### config.mk
export PLATFORM = asap7
export DESIGN_NAME = srv_icb_sram
export DESIGN_NICKNAME = d
export VERILOG_FILES = /design/src/rtl/srv_icb_sram.sv
export SDC_FILE = /design/constraint.sdc
export NUM_CORES = 1
export LEC_CHECK = 0
export BUFFER_PORTS_ARGS = -buffer_cell BUFx2_ASAP7_75t_R
export CAP_MARGIN = 20
export CELL_PAD_IN_SITES_DETAIL_PLACEMENT = 2
export CELL_PAD_IN_SITES_GLOBAL_PLACEMENT = 2
export CORE_UTILIZATION = 31
export CORNER = BC
export CTS_CLUSTER_SIZE = 8
export DETAILED_ROUTE_END_ITERATION = 16
export PLACE_DENSITY_LB_ADDON = 0.15
export SLEW_MARGIN = 0
export SYNTH_ARGS = -nofsm -noshare
export SYNTH_HDL_FRONTEND = slang
export SYNTH_SLANG_ARGS = --single-unit
### constraint.sdc
# times in ps, capacitances in fF
create_clock -name clk -period 160 [get_ports clk]
set_input_delay 16 -clock clk [delete_from_list [all_inputs] [get_ports clk]]
set_output_delay 16 -clock clk [all_outputs]
set_load 10 [all_outputs]
### src/rtl/srv_icb_sram.sv
// ICB responder terminating one crossbar port onto a single-port synchronous SRAM (1-cycle read latency).
// Optional address range checking: define SRV_ICB_SRAM_RANGE_CHK_EN.
module srv_icb_sram #(
  parameter int G_W_ADDR     = 32,
  parameter int G_W_DATA     = 32,
  parameter int G_DEPTH_LOG2 = 10,
  parameter int G_MPX        = 2
) (
  input  logic                    clk,
  input  logic                    reset_n,
  output logic                    active,
  output logic                    icb_cmd_ready,
  input  logic                    icb_cmd_valid,
  input  logic [G_W_ADDR-1:0]     icb_cmd_addr,
  input  logic                    icb_cmd_read,
  input  logic [G_W_DATA-1:0]     icb_cmd_wdata,
  input  logic [G_W_DATA/8-1:0]   icb_cmd_wmask,
  input  logic                    icb_resp_ready,
  output logic                    icb_resp_valid,
  output logic [G_W_DATA-1:0]     icb_resp_rdata,
  output logic                    icb_resp_err,
  output logic                    sram_cs,
  output logic                    sram_we,
  output logic [G_DEPTH_LOG2-1:0] sram_addr,
  output logic [G_W_DATA-1:0]     sram_wdata,
  output logic [G_W_DATA/8-1:0]   sram_wem,
  input  logic [G_W_DATA-1:0]     sram_rdata
);

  localparam int W_MASK = G_W_DATA / 8;
  localparam int OFS    = (W_MASK > 1) ? $clog2(W_MASK) : 0;
  localparam int W_CNT  = $clog2(G_MPX + 1);
  localparam int W_PTR  = (G_MPX > 1) ? $clog2(G_MPX) : 1;
  localparam logic [W_CNT-1:0] CNT_FULL = W_CNT'(G_MPX);
  localparam logic [W_PTR-1:0] PTR_LAST = W_PTR'(G_MPX - 1);

  logic [W_CNT-1:0]    cnt_reg, cnt_next;
  logic [W_CNT-1:0]    fifo_cnt_reg, fifo_cnt_next;
  logic [W_PTR-1:0]    wr_ptr_reg, rd_ptr_reg;
  logic                stage_vld_reg, stage_read_reg, stage_err_reg;
  logic [G_W_DATA-1:0] hold_rdata_reg;
  logic                hold_err_reg;
  logic [G_W_DATA-1:0] fifo_rdata [G_MPX];
  logic                fifo_err   [G_MPX];
  logic [G_W_DATA-1:0] push_rdata;
  logic                cmd_hs, resp_hs, fifo_push, in_range;
  logic                unused_addr;

`ifdef SRV_ICB_SRAM_RANGE_CHK_EN
  assign in_range = (icb_cmd_addr[G_W_ADDR-1:G_DEPTH_LOG2+OFS] == '0);
`else
  assign in_range = 1'b1;
`endif
  // Byte-offset bits (and upper bits when aliasing) never select a word.
  assign unused_addr = ^icb_cmd_addr;

  assign icb_cmd_ready = (cnt_reg != CNT_FULL);
  assign cmd_hs        = icb_cmd_valid && icb_cmd_ready;
  assign resp_hs       = icb_resp_valid && icb_resp_ready;
  assign active        = (cnt_reg != '0) | icb_cmd_valid;

  // SRAM port is a combinational pass-through, quiet whenever no command is offered.
  assign sram_cs    = cmd_hs && in_range && reset_n;
  assign sram_we    = icb_cmd_valid && !icb_cmd_read;
  assign sram_addr  = icb_cmd_valid ? icb_cmd_addr[G_DEPTH_LOG2+OFS-1:OFS] : '0;
  assign sram_wdata = icb_cmd_valid ? icb_cmd_wdata : '0;
  assign sram_wem   = icb_cmd_valid ? icb_cmd_wmask : '0;

  assign fifo_push  = stage_vld_reg;
  assign push_rdata = (stage_read_reg && !stage_err_reg) ? sram_rdata : '0;

  always_comb begin
    cnt_next      = cnt_reg;
    fifo_cnt_next = fifo_cnt_reg;
    if (cmd_hs && !resp_hs) begin
      cnt_next = cnt_reg + 1'b1;
    end else if (!cmd_hs && resp_hs) begin
      cnt_next = cnt_reg - 1'b1;
    end
    if (fifo_push && !resp_hs) begin
      fifo_cnt_next = fifo_cnt_reg + 1'b1;
    end else if (!fifo_push && resp_hs) begin
      fifo_cnt_next = fifo_cnt_reg - 1'b1;
    end
  end

  always_ff @(posedge clk or negedge reset_n) begin
    if (!reset_n) begin
      cnt_reg        <= '0;
      fifo_cnt_reg   <= '0;
      wr_ptr_reg     <= '0;
      rd_ptr_reg     <= '0;
      stage_vld_reg  <= 1'b0;
      stage_read_reg <= 1'b0;
      stage_err_reg  <= 1'b0;
      hold_rdata_reg <= '0;
      hold_err_reg   <= 1'b0;
    end else begin
      cnt_reg        <= cnt_next;
      fifo_cnt_reg   <= fifo_cnt_next;
      stage_vld_reg  <= cmd_hs;
      if (cmd_hs) begin
        stage_read_reg <= icb_cmd_read;
        stage_err_reg  <= !in_range;
      end
      if (fifo_push) begin
        wr_ptr_reg <= (wr_ptr_reg == PTR_LAST) ? '0 : wr_ptr_reg + 1'b1;
      end
      if (resp_hs) begin
        rd_ptr_reg     <= (rd_ptr_reg == PTR_LAST) ? '0 : rd_ptr_reg + 1'b1;
        // Keep the popped entry visible so the outputs hold while the FIFO is empty.
        hold_rdata_reg <= icb_resp_rdata;
        hold_err_reg   <= icb_resp_err;
      end
    end
  end

  generate
    for (genvar gi = 0; gi < G_MPX; gi++) begin : g_fifo
      logic [G_W_DATA-1:0] rdata_reg;
      logic                err_reg;
      always_ff @(posedge clk or negedge reset_n) begin
        if (!reset_n) begin
          rdata_reg <= '0;
          err_reg   <= 1'b0;
        end else if (fifo_push && (wr_ptr_reg == W_PTR'(gi))) begin
          rdata_reg <= push_rdata;
          err_reg   <= stage_err_reg;
        end
      end
      assign fifo_rdata[gi] = rdata_reg;
      assign fifo_err[gi]   = err_reg;
    end
  endgenerate

  assign icb_resp_valid = (fifo_cnt_reg != '0);
  assign icb_resp_rdata = icb_resp_valid ? fifo_rdata[rd_ptr_reg] : hold_rdata_reg;
  assign icb_resp_err   = icb_resp_valid ? fifo_err[rd_ptr_reg]   : hold_err_reg;

endmodule

### asap7_excerpts/config.mk
# Some lines of asap7/config.mk
# The design's config.mk overrides what is set with ?=.
export DONT_USE_CELLS          = *x1p*_ASAP7* *xp*_ASAP7*
export DONT_USE_CELLS          += SDF* ICG*
export IO_PLACER_H             ?= M4
export IO_PLACER_V             ?= M5
export MIN_ROUTING_LAYER       ?= M2
export MIN_CLK_ROUTING_LAYER   ?= M4
export MAX_ROUTING_LAYER       ?= M7
### asap7_excerpts/tech.lef
# Some lines of asap7/lef/asap7_tech_1x_201209.lef
LAYER M1
  TYPE ROUTING ;
  DIRECTION VERTICAL ;
  PITCH 0.036 ;
  WIDTH 0.018 ;
END M1
LAYER M2
  TYPE ROUTING ;
  DIRECTION HORIZONTAL ;
  WIDTH 0.018 ;
  PITCH 0.045 0.036 ;
END M2
LAYER M3
  TYPE ROUTING ;
  DIRECTION VERTICAL ;
  PITCH 0.036 ;
  WIDTH 0.018 ;
END M3
LAYER M4
  TYPE ROUTING ;
  DIRECTION HORIZONTAL ;
  PITCH 0.048 ;
  WIDTH 0.024 ;
END M4
LAYER M5
  TYPE ROUTING ;
  DIRECTION VERTICAL ;
  PITCH 0.048 ;
  WIDTH 0.024 ;
END M5
LAYER M6
  TYPE ROUTING ;
  DIRECTION HORIZONTAL ;
  PITCH 0.064 ;
  WIDTH 0.032 ;
END M6
LAYER M7
  TYPE ROUTING ;
  DIRECTION VERTICAL ;
  PITCH 0.064 ;
  WIDTH 0.032 ;
  TYPE ROUTING ;
  DIRECTION VERTICAL ;
END M7
# Some lines of asap7/lef/asap7sc7p5t_28_R_1x_220121a.lef
SITE asap7sc7p5t
  CLASS CORE ;
  SIZE 0.054 BY 0.270 ;
END asap7sc7p5t
### asap7_excerpts/setRC.tcl
# Some lines of asap7/setRC.tcl
# kohm/um and fF/um, for estimates until the routed wires are extracted.
set_layer_rc -layer M2 -resistance 4.62311E-02 -capacitance 1.84542E-01
set_layer_rc -layer M3 -resistance 3.63251E-02 -capacitance 1.53955E-01
set_layer_rc -layer M4 -resistance 2.03083E-02 -capacitance 1.89434E-01
set_layer_rc -layer M5 -resistance 1.93005E-02 -capacitance 1.71593E-01
set_layer_rc -layer M6 -resistance 1.18619E-02 -capacitance 1.76146E-01
set_layer_rc -layer M7 -resistance 1.25311E-02 -capacitance 1.47030E-01
set_wire_rc -signal -resistance 3.23151E-02 -capacitance 1.73323E-01
set_wire_rc -clock -resistance 5.13971E-02 -capacitance 1.44549E-01
### asap7_excerpts/cells.lib
/* Parts of the Liberty data used for synthesis and timing (excerpt, values as in the source).
   Cells: for some kinds of gate, the type with the most total area after synthesis (run 1). It also
   covers part of the worst setup path after synthesis (run 1). Some of that path's arcs have their
   delay table, with only the index points near the path's slews and loads. The other tables are
   samples, cut to their first index points. Units and nominal conditions, the same in each file,
   are given once. Other cells, attributes and tables are omitted. */
/* asap7/lib/NLDM/asap7sc7p5t_AO_RVT_FF_nldm_211120.lib.gz */
library (asap7sc7p5t_AO_RVT_FF_nldm_211120) {
  delay_model : table_lookup;
  capacitive_load_unit (1,ff);
  leakage_power_unit : "1pW";
  time_unit : "1ps";
  voltage_unit : "1V";
  input_threshold_pct_fall : 50;
  input_threshold_pct_rise : 50;
  nom_temperature : 0;
  nom_voltage : 0.77;
  output_threshold_pct_fall : 50;
  output_threshold_pct_rise : 50;
  slew_lower_threshold_pct_fall : 10;
  slew_lower_threshold_pct_rise : 10;
  slew_upper_threshold_pct_fall : 90;
  slew_upper_threshold_pct_rise : 90;
  operating_conditions (PVT_0P77V_0C) {
    process : 1;
    temperature : 0;
    voltage : 0.77;
  }
  lu_table_template (delay_template_7x7_x1) {
    variable_1 : input_net_transition;
    variable_2 : total_output_net_capacitance;
  }
  cell (AO21x1_ASAP7_75t_R) {
    area : 0.08748;
    leakage_power () {
      value : 82.0151;
    }
    pin (Y) {
      direction : output;
      function : "(A1 * A2) + (B)";
      timing () {
        related_pin : "A1";
        timing_sense : positive_unate;
        timing_type : combinational;
        cell_rise (delay_template_7x7_x1) {
          index_1 ("20, 40");
          index_2 ("2.88, 5.76, 11.52, 23.04");
          values ( \
            "21.0517, 28.7675, 43.9163, 74.0792", \
            "23.1403, 30.9362, 46.1613, 76.3499" \
          );
        }
      }
    }
    pin (A1) {
      direction : input;
      capacitance : 0.620008;
    }
    pin (A2) {
      direction : input;
      capacitance : 0.634173;
    }
    pin (B) {
      direction : input;
      capacitance : 0.634463;
    }
  }
}
/* asap7/lib/NLDM/asap7sc7p5t_INVBUF_RVT_FF_nldm_220122.lib.gz */
library (asap7sc7p5t_INVBUF_RVT_FF_nldm_211120) {
  lu_table_template (delay_template_7x7_x1) {
    variable_1 : input_net_transition;
    variable_2 : total_output_net_capacitance;
  }
  cell (BUFx3_ASAP7_75t_R) {
    area : 0.08748;
    pin (Y) {
      direction : output;
      function : "A";
      timing () {
        related_pin : "A";
        timing_sense : positive_unate;
        timing_type : combinational;
        cell_rise (delay_template_7x7_x1) {
          index_1 ("5, 10, 20");
          index_2 ("5.76, 11.52, 23.04, 46.08");
          values ( \
            "16.1685, 21.4832, 31.7658, 52.1587", \
            "17.6644, 22.9715, 33.2555, 53.6453", \
            "20.3944, 25.6585, 35.9459, 56.3511" \
          );
        }
      }
    }
    pin (A) {
      direction : input;
      capacitance : 0.693513;
    }
  }
  cell (BUFx4f_ASAP7_75t_R) {
    area : 0.11664;
    pin (Y) {
      direction : output;
      function : "A";
      timing () {
        related_pin : "A";
        timing_sense : positive_unate;
        timing_type : combinational;
        cell_rise (delay_template_7x7_x1) {
          index_1 ("20, 40");
          index_2 ("2.88, 5.76, 11.52");
          values ( \
            "16.5135, 18.815, 22.9114", \
            "20.0382, 22.4149, 26.6022" \
          );
        }
      }
    }
    pin (A) {
      direction : input;
      capacitance : 1.08995;
    }
  }
}
/* asap7/lib/NLDM/asap7sc7p5t_SIMPLE_RVT_FF_nldm_211120.lib.gz */
library (asap7sc7p5t_SIMPLE_RVT_FF_nldm_250407) {
  lu_table_template (delay_template_7x7) {
    variable_1 : input_net_transition;
    variable_2 : total_output_net_capacitance;
  }
  power_lut_template (power_template_7x7) {
    variable_1 : input_transition_time;
    variable_2 : total_output_net_capacitance;
  }
  cell (NAND2x2_ASAP7_75t_R) {
    area : 0.1458;
    pin (Y) {
      direction : output;
      function : "(!A) + (!B)";
      timing () {
        related_pin : "B";
        timing_sense : negative_unate;
        timing_type : combinational;
        cell_rise (delay_template_7x7) {
          index_1 ("40, 80, 160");
          index_2 ("2.88, 5.76, 11.52");
          values ( \
            "17.103, 22.9483, 32.1045", \
            "23.1983, 30.8732, 42.9056", \
            "32.2279, 42.4121, 58.3301" \
          );
        }
      }
    }
    pin (A) {
      direction : input;
      capacitance : 2.09909;
    }
    pin (B) {
      direction : input;
      capacitance : 2.22176;
    }
  }
  cell (NOR2x1_ASAP7_75t_R) {
    area : 0.08748;
    cell_leakage_power : 45.8729;
    leakage_power () {
      value : 45.8729;
    }
    pin (Y) {
      direction : output;
      function : "(!A * !B)";
      internal_power () {
        related_pin : "B";
        rise_power (power_template_7x7) {
          index_1 ("5, 10, 20");
          index_2 ("0.72, 1.44");
          values ( \
            "0.582777, 0.596245", \
            "0.567803, 0.578972", \
            "0.565157, 0.570824" \
          );
        }
      }
    }
    pin (A) {
      direction : input;
      capacitance : 1.08944;
    }
    pin (B) {
      direction : input;
      capacitance : 1.10419;
    }
  }
}
/* asap7/lib/NLDM/asap7sc7p5t_SEQ_RVT_FF_nldm_220123.lib */
library (asap7sc7p5t_SEQ_RVT_FF_nldm_220123) {
  lu_table_template (delay_template_7x7) {
    variable_1 : input_net_transition;
    variable_2 : total_output_net_capacitance;
  }
  power_lut_template (passive_power_template_7x1) {
    variable_1 : input_transition_time;
  }
  cell (DFFASRHQNx1_ASAP7_75t_R) {
    area : 0.37908;
    leakage_power () {
      value : 190.671;
    }
    pin (QN) {
      direction : output;
      function : "IQN";
      timing () {
        related_pin : "CLK";
        timing_sense : non_unate;
        timing_type : rising_edge;
        cell_fall (delay_template_7x7) {
          index_1 ("5, 10, 20");
          index_2 ("5.76, 11.52");
          values ( \
            "56.3899, 71.9257", \
            "57.9249, 73.4601", \
            "60.73, 76.2625" \
          );
        }
      }
    }
    pin (CLK) {
      direction : input;
      capacitance : 0.503152;
      internal_power () {
        when : "(!D * !RESETN * !SETN * !QN)";
        rise_power (passive_power_template_7x1) {
          index_1 ("5, 10, 20");
          values ( \
            "0.3345, 0.32966, 0.324972" \
          );
        }
      }
    }
    pin (D) {
      direction : input;
      capacitance : 0.623429;
    }
    pin (RESETN) {
      direction : input;
      capacitance : 0.802909;
    }
    pin (SETN) {
      direction : input;
      capacitance : 1.16446;
    }
    ff (IQN,IQNN) {
      clear : "!SETN";
      clocked_on : "CLK";
      next_state : "!D";
      preset : "!RESETN";
    }
  }
}
== Yosys cells after proc, flatten, opt, wreduce, memory -nomap -nowiden ==
Cells that the tools add are included.
Operators by class
  add/sub/neg operators: 6
  order comparisons: 1
  eq/ne operators: 1
  mux-type cells: 17
  bitwise gates (word level): 3
  reductions and logical operators: 18
Operators with widths (number)
  32-bit 2-to-1 mux: 6
  1-bit logical AND: 10
  10-bit 2-to-1 mux: 1
  2-bit 2-to-1 mux: 4
  2-bit nonzero test: 4
  1-bit 2-to-1 mux: 5
  2-bit by 1-bit adder with 2-bit output (second input constant): 2
  1-bit logical NOT: 4
  4-bit 2-to-1 mux: 1
  2-bit by 1-bit subtractor with 2-bit output (second input constant): 2
  1-bit adder (second input constant): 2
  2-bit >= comparator (second input constant): 1
  2-bit inequality test (second input constant): 1
  1-bit NOT with 2-bit output: 1
  1-bit NOT: 1
  1-bit OR: 1
Storage, ports and cells
  register bits: 105
  input port bits: 105
  output and inout bits: 84
  logic and storage cells: 56

== Logic depth before layout (Yosys ltp) ==
Gate-level depths: netlist (run 1).
  depth in word-level cells: 6
  mapped depth: 7
  depth with buffers taken out: 4

== Worst setup path before layout (run 1) ==
Ideal clock, no wire load.
  path kind: register to output
  start point: register fifo_cnt_reg[0]
  end point: output port icb_resp_rdata[23]
  arrival time: 175.3 ps
  data required time: 144.0 ps
  slack: -31.3 ps
  cell stages (with the launch flop): 5
  buffers on the path: 2
  path through: DFFASRHQNx1 > NAND2x2 > BUFx4f > BUFx3 > AO21x1
Between the ends
  word-level cells in the longest chain between the ends: 2
Ends and longest elaborated chain
  start: declaration: line 38  | logic [W_CNT-1:0] fifo_cnt_reg, fifo_cnt_next;
  start signal: assignment: line 100  | fifo_cnt_reg <= fifo_cnt_next;
  2-bit nonzero test: line 136  | assign icb_resp_valid = (fifo_cnt_reg != '0);
  named net icb_resp_valid: line 19  | output logic icb_resp_valid,
  32-bit 2-to-1 mux: line 137  | assign icb_resp_rdata = icb_resp_valid ? fifo_rdata[rd_ptr_reg] : hold_rdata_reg;
  end: declaration: line 20  | output logic [G_W_DATA-1:0] icb_resp_rdata,
The timed path passes the listed nets, and every way through them passes these cells.

== Final worst setup path (run 1) ==
  start point: register fifo_cnt_reg[0]
  end point: output port icb_resp_rdata[28]
Between the ends
  word-level cells in the longest chain between the ends: 2
Ends and longest elaborated chain (line)
  2-bit nonzero test: 136
  32-bit 2-to-1 mux: 137
Every way passes these cells.

== Cells and area after synthesis (run 1), for the excerpt's cell types ==
Cells by type
  DFFASRHQNx1: number 105, area 39.803 µm²
  NOR2x1: number 100, area 8.748 µm²
  AO21x1: number 98, area 8.573 µm²
  BUFx3: number 9, area 0.787 µm²
  NAND2x2: number 2, area 0.292 µm²
  BUFx4f: number 2, area 0.233 µm²
  types not in the excerpt (18): number 298, area 25.923 µm²
  all cells: number 614, area 84.360 µm²

== Worst setup path after synthesis (run 1), arc by arc ==
Ideal clock, no wire load.
Launch
  path kind: register to output
  clock arrival at the launching flip-flop: 0.0 ps
Arc by arc
  DFFASRHQNx1: timing arc CLK -> QN, edge in and out rise -> fall, input slew 0.0 ps, load capacitance 6.22 fF, arc delay 56.1 ps
  NAND2x2: timing arc B -> Y, edge in and out fall -> rise, input slew 42.6 ps, load capacitance 6.65 fF, arc delay 24.9 ps
  BUFx4f: timing arc A -> Y, edge in and out rise -> rise, input slew 31.0 ps, load capacitance 9.56 fF, arc delay 23.5 ps
  BUFx3: timing arc A -> Y, edge in and out rise -> rise, input slew 17.9 ps, load capacitance 16.06 fF, arc delay 29.2 ps
  AO21x1: timing arc A1 -> Y, edge in and out rise -> rise, input slew 35.1 ps, load capacitance 10.00 fF, arc delay 41.6 ps
End of the path
  arrival time: 175.3 ps
  data required time: 144.0 ps
  slack: -31.3 ps

==> results.md, run 1 <==
- Status: finished with violations
- Failing checks: negative setup slack
- Clock skew: between 3 and 4 ps
- DR vias: 6809
- Port-buffer cells: 166
- Period utilization: 139%
- CP Class: reg -> out
- Starting density of the core: between 30% and 40%
- Synth Warn #: 1
- Hold Vio Cnt, Final: 0
- Final Worst Setup Slack: -62.4 ps
- PwrDens: 71500 mW/mm^2
- Max Freq: 4500 MHz
- Clock Pin Slew Worst Setup and Hold Paths: 23 ps
- Largest net degree at the start of global routing: 46
- Fraction of layout cells with a size suffix above 1: 52.1%
- Minimum clock period: 222 ps
- Via density per instance: approximately 6.2
- FF-to-FF End: hold_rdata_reg[2]$_DFFE_PN0P_
- # setup viols final: 73
- Slew headroom: 77.7%
- Final max-slew violation count: 0
- Worst Setup End Kind: primary output
- Die area: 342 sq um
- Ant. Diodes: 0
- Design area: 121 sq um
- HP Class: in -> reg
- Worst Setup SP: fifo_cnt_reg[0]$_DFFE_PN0P_
- Global-route wire length before repair: 3730 um
- Post-synth top area share: 47.2%
- CTS root buffer: BUFx4
- Drt wl/cell: roughly 2.2 um
- Clock latency on the worst-skew pair: 50 ps
- GRT Util Overall: 8.53%
- Flops & latches, synth: between 100 and 150
- Io pins: 189
- CTS sink count: between 100 and 150
- Gpl congestion: 0.552
- RSZ-0062 raised after global routing: yes
- P&R area growth vs syn: 43.3%
- Critical path endpoint: icb_resp_rdata[28]
- First DRT Iteration DRCs: 75
- Register area: 39.8 sq um
- Routed WL: 2430 um
- Critical Path Source Type: flip-flop
- Worst-Margin Slew: 71.3 ps
- CP required: 144 ps
- Core Area: 267 sq um
- Flop-to-flop setup slack: -34 ps
- Reg2Reg Depth: 8
- Combined area of the multi-input logic cells: 40.6 sq um
- Worst Path Arrival: 206 ps
- Final nets: roughly 1100
- Area leader, netlist: DFFASRHQNx1
- Die Ht: 18.5 um
- Crit-path max FO: 13
- H-tree depth: 3
- Detail Placement HPWL: 1620 um
- Worst vdd ir: about 0.033 V
- Distinct cells, synth: 24
- Synthesized cell area: 84.4 sq um
- Top cells by area, synth: DFFASRHQNx1 (47%), NOR2x1 (10%), AO21x1 (10%)
- Post-synthesis sequential area ratio: a little under half
- Synthesized netlist cell count: 614
- GRT overflow: 0
- Dpl ws: -16.6 ps
- Setup TNS: -3111 ps
- Antenna-violating nets left: 0
- Vias in the first global route: 7128
- Avg Cell Area, Syn: 0.137 sq um
- Max_cap viols: 0
- Die width: 18.5 um
- Num rows: 60
- DRC: 0
- Clock tree buffer depth: 2
- Static Leak: ~0.066 uW
- FF-to-FF Start: fifo_cnt_reg[0]$_DFFE_PN0P_
- Final Hold Slack: roughly 1.8 ps
- TritonCTS clock tree: built
- Clock buffer count from CTS: 9
- DR pass1 iterations: 4
- Filler cells: 1742
- Placed Area: around 110 sq um
- Largest register FFs: 64
cell usage after synthesis (all sizes together):
library cell  count
AND2             81
INV              37
BUF              44
AOI211            1
OA21             66
AND4              1
XNOR2             5
XOR2              1
TIEHI             1
OAI21             1
DFFASRHQN       105
AO21             98
OA211             1
NAND2            67
OR4               1
OR3               1
NOR2            101
AOI21             2
area by class of cell:
| cell class | instances | share of cell area (%) |
|---|---|---|
| clock buffers | 12 | 1.21 |
| clock inverters | 4 | 0.326 |
| inverters | 37 | 1.36 |
| multi-input cells | 428 | 33.6 |
| flip-flops and latches | 105 | 32.9 |
| well taps | 120 | 2.89 |
| tie cells | 105 | 3.80 |
| repair buffers | 294 | 23.9 |
cells by family (layout without fill, tap and decap cells):
kind of cell | count (synthesis) | after routing | share of synthesized area, %
compound gates | 169 | 169 | 18.9
xor+xnor | 6 | 6 | 1.16
other cells | 1 | 105 | 0.0518
flops | 105 | 105 | 47.2
simple gates | 252 | 253 | 26.4
buf+inv | 81 | 347 | 6.33
metal layers:
metal / global-route usage, % / vias up / wire length, um
M1: - / 2565 / -
M2: 17.7 / 3805 / 893
M3: 18.0 / 337 / 1240
M4: 3.23 / 102 / 202
M5: 2.59 / 0 / 101
M6: 0 / 0 / 0
M7: 0 / - / 0
report_power, final:
group | leakage [uW] | internal [uW] | switching, uW | total [uW]
clock | 0.00149 | 248 | 361 | 609
sequential | 0.0117 | 1620 | 434 | 2060
combinational | 0.0532 | 2920 | 3050 | 5980
metrics by stage:
step                      utilization, %  total power [uW]  instances
final                               45.3              8640       1105
after global routing                45.3              8920       1105
after CTS                           44.3              8450       1091
after detailed placement            39.5              6850        993
after global placement              39.5              6780        993
after floorplan                        -              6030        718
worst min-delay path by stage:
stage | startpoint | to | slack (ps) | cells past startpoint
after detailed placement | icb_cmd_read | stage_read_reg$_DFFE_PN0P_ | 34 | 2
after floorplan | reset_n | cnt_reg[0]$_DFFE_PN0P_ | -0.9 | 0
final | sram_rdata[11] | g_fifo[0].rdata_reg[11]$_DFFE_PN0P_ | 2 | 4
after CTS | sram_rdata[18] | g_fifo[0].rdata_reg[18]$_DFFE_PN0P_ | 0.2 | 4
after global placement | icb_cmd_read | stage_read_reg$_DFFE_PN0P_ | 33 | 2
after global routing | sram_rdata[11] | g_fifo[0].rdata_reg[11]$_DFFE_PN0P_ | 0.3 | 4
cell usage in the layout, fill, tap and decap left out, drive strengths merged:
cell and instances:
NAND2 68, BUF 306, AND4 1, AOI21 2
OAI21 1, TIEHI 105, XOR2 1, XNOR2 5
NOR2 101, AOI211 1, OR3 1, OR4 1
AO21 98, OA211 1, DFFASRHQN 105, OA21 66
AND2 81, INV 41
worst max-delay path: stages (launching register included):
cell,delay (ps)
DFFASRHQNx1,52
NAND2x2,18
BUFx6f,18
BUFx12f,15
NOR2x2,8
AO21x2,20
BUFx6f,17
timing repair:
item / CTS / global route
endpoints found under the hold margin: 73 / 3
setup buffers: 10 / 8
pin swaps: 1 / 5
gates cloned: 11 / 3
hold buffers: 62 / 3
setup endpoints to repair: 74 / 74
resized for setup: 141 / 29
(Power assumes the default switching activity.)
==> run 2: changes to the inputs <==
- CORE_MARGIN: unset -> 2.5
==> run 2 against run 1 <==
Effect of this change: the run still ends with negative setup slack unresolved; worst setup slack got worse by 2.5 ps; via count decreased by 1.3%; sequential share of layout area decreased by 0.10 points.
==> results.md, run 2 (synthesis gave the netlist of run 1 again) <==
- Status: finished with violations
- Failing checks: negative setup slack
- RSZ-0062 raised after global routing: yes
- Core Area: about 270 sq um
- Vias in the first global route: 6877
- Final nets: 1083
- DR WL M3: between 1000 and 1500 um
- Via density per instance: between 6 and 7
- Buf+Inv Stages, Crit Path: 3
- Non-Filler Instances: 1103
- Dpl ws: -17.8 ps
- First DRT Iteration DRCs: between 100 and 150
- Drt wl/cell: ~2.5 um
- TritonCTS clock tree: built
- DR WL M4: 379 um
- P&R area growth vs syn: 43.7%
- Placed insts: between 900 and 1000
- Worst Path Arrival: 209 ps
- CP required: about 140 ps
- Clock buffer count from CTS: 9
- DR vias: 6721
- Port-buffer cells: 166
- Die width: 21.5 um
- Worst Setup End Kind: primary output
- Worst vdd ir: 0.0259 V
- Clock tree buffer depth: 2
- CP Cell Sequence: NAND2x2 -> BUFx6f -> BUFx12f -> NOR2x1 -> AO21x2 -> BUFx6f
- Antenna-violating nets left: 0
- Die Ht: between 20 and 25 um
- CTS sink count: 105
- Num rows: 60
- Cell repeated most along the worst path: BUFx6f
- H-tree depth: 3
- Final max-slew violation count: 0
- Routed length on M2: 946 um
- Critical Path Source Type: flip-flop
- Clock skew: 5.32 ps
- Max_cap viols: 0
- Hold Vio Cnt, Final: 0
- GRT Util Overall: 6.97%
- Clock latency on the worst-skew pair: roughly 53 ps
- PwrDens: 71000 mW/mm^2
- Most frequent cells in the layout: BUFx2 (198), DFFASRHQNx1 (105), TIEHIx1 (105), NOR2x1 (87), AND2x2 (79)
- # setup viols final: between 70 and 80
- Largest net degree at the start of global routing: 49
- HP Class: in -> reg
- Starting density of the core: between 30% and 40%
- Die area: about 460 sq um
- Final Worst Setup Slack: -64.9 ps
- Global-route wire length before repair: around 4000 um
- Largest register FFs: 64
- Max incr delay on CP: 53 ps
- Slew headroom: 65.2%
- Ant. Diodes: 0
- Worst-Margin Slew: approximately 110 ps
- Max Freq: 4450 MHz
- DR pass1 iterations: 4
- DRC: 0
- Setup TNS: -3245 ps
- Filler cells: ~1800
- Routed WL: 2720 um
- Fraction of layout cells with a size suffix above 1: a little over half
- Period utilization: 141%
- CP Class: reg -> out
- GRT overflow: 0
- Tot Pwr: ~8600 uW
- CTS root buffer: BUFx4
- Static Leak: 0.0661 uW
- Detail Placement HPWL: 1840 um
- Gpl congestion: 0.539
- Most common cell after layout, fill and taps aside: BUFx2
- Slowest CP cell: DFFASRHQNx1
- Critical path's top delay family: flip-flops
- Crit-path max FO: 8
- Io pins: 189
- Fin util: 45.6%
- Clock Pin Slew Worst Setup and Hold Paths: 25 ps
- Minimum clock period: 225 ps
run 2: cell count changes in the layout (fill, tap and decap cells not counted), sizes merged:
cell and delta:
BUF -5, CKINVDC +3
run 2: metrics by stage:
step,instance area [sq um],hold WS (ps)
2_1_floorplan,89.8,-0.903
3_3_place_gp,105,33.6
3_5_place_dp,105,34.1
4_1_cts,119,0.106
5_1_grt,121,0.332
6_report,121,1.98
run 2: final cells by class:
type                            count  area (sq um)  share of cell area (%)
Clock buffer                        9         0.919                   0.757
Inverter                           37          1.65                    1.36
Clock inverter                      7          1.40                    1.15
Tie cell                          105          4.59                    3.79
Tap cell                          120          3.50                    2.89
Multi-Input combinational cell    428          41.3                    34.1
Sequential cell                   105          39.8                    32.8
Timing Repair Buffer              292          28.1                    23.2
run 2: worst register-to-register path: cells and delay by family, from the launching register on:
family / cells / stage delay, ps
and+or+nand+nor: 2 / 35
xor gates and xnor gates: 2 / 39
buffers and inverters: 4 / 62
DFF: 1 / 53
run 2: power by group:
group | switching, uW | internal, uW
combinational | 3090 | 2870
clock | 400 | 180
sequential | 455 | 1620
total | 3940 | 4670
run 2: repair_timing:
action                                 in CTS  in global routing
cloned                                     15                  1
gates resized for setup                   163                 28
pin swaps                                   3                  7
endpoints found under the hold margin     113                  3
hold buffers                               64                  3
setup endpoints to repair                  73                 75
setup buffers                              10                  7
run 2: metal layers:
metal	part of all wire, %	global-route usage (%)	up-vias
M1	-	-	2561
M2	35	13.0	3693
M3	46	13.4	360
M4	14	5.44	105
M5	5.6	2.56	2
M6	0	0	0
M7	0	0	-
run 2: path summary, 6_finish.rpt:
check                                            start                                   to  slack, ps  depth (start not counted)
hold / removal                          sram_rdata[31]  g_fifo[0].rdata_reg[31]$_DFFE_PN0P_          2                          4
min in group asynchronous                      reset_n  g_fifo[1].rdata_reg[19]$_DFFE_PN0P_         11                          4
setup reg to reg           fifo_cnt_reg[0]$_DFFE_PN0P_               cnt_reg[0]$_DFFE_PN0P_        -42                          8
max in group asynchronous                      reset_n  g_fifo[1].rdata_reg[31]$_DFFE_PN0P_        104                          4
setup / recovery           fifo_cnt_reg[0]$_DFFE_PN0P_                   icb_resp_rdata[21]        -65                          6
hold reg to reg               hold_err_reg$_DFFE_PN0P_             hold_err_reg$_DFFE_PN0P_         48                          1
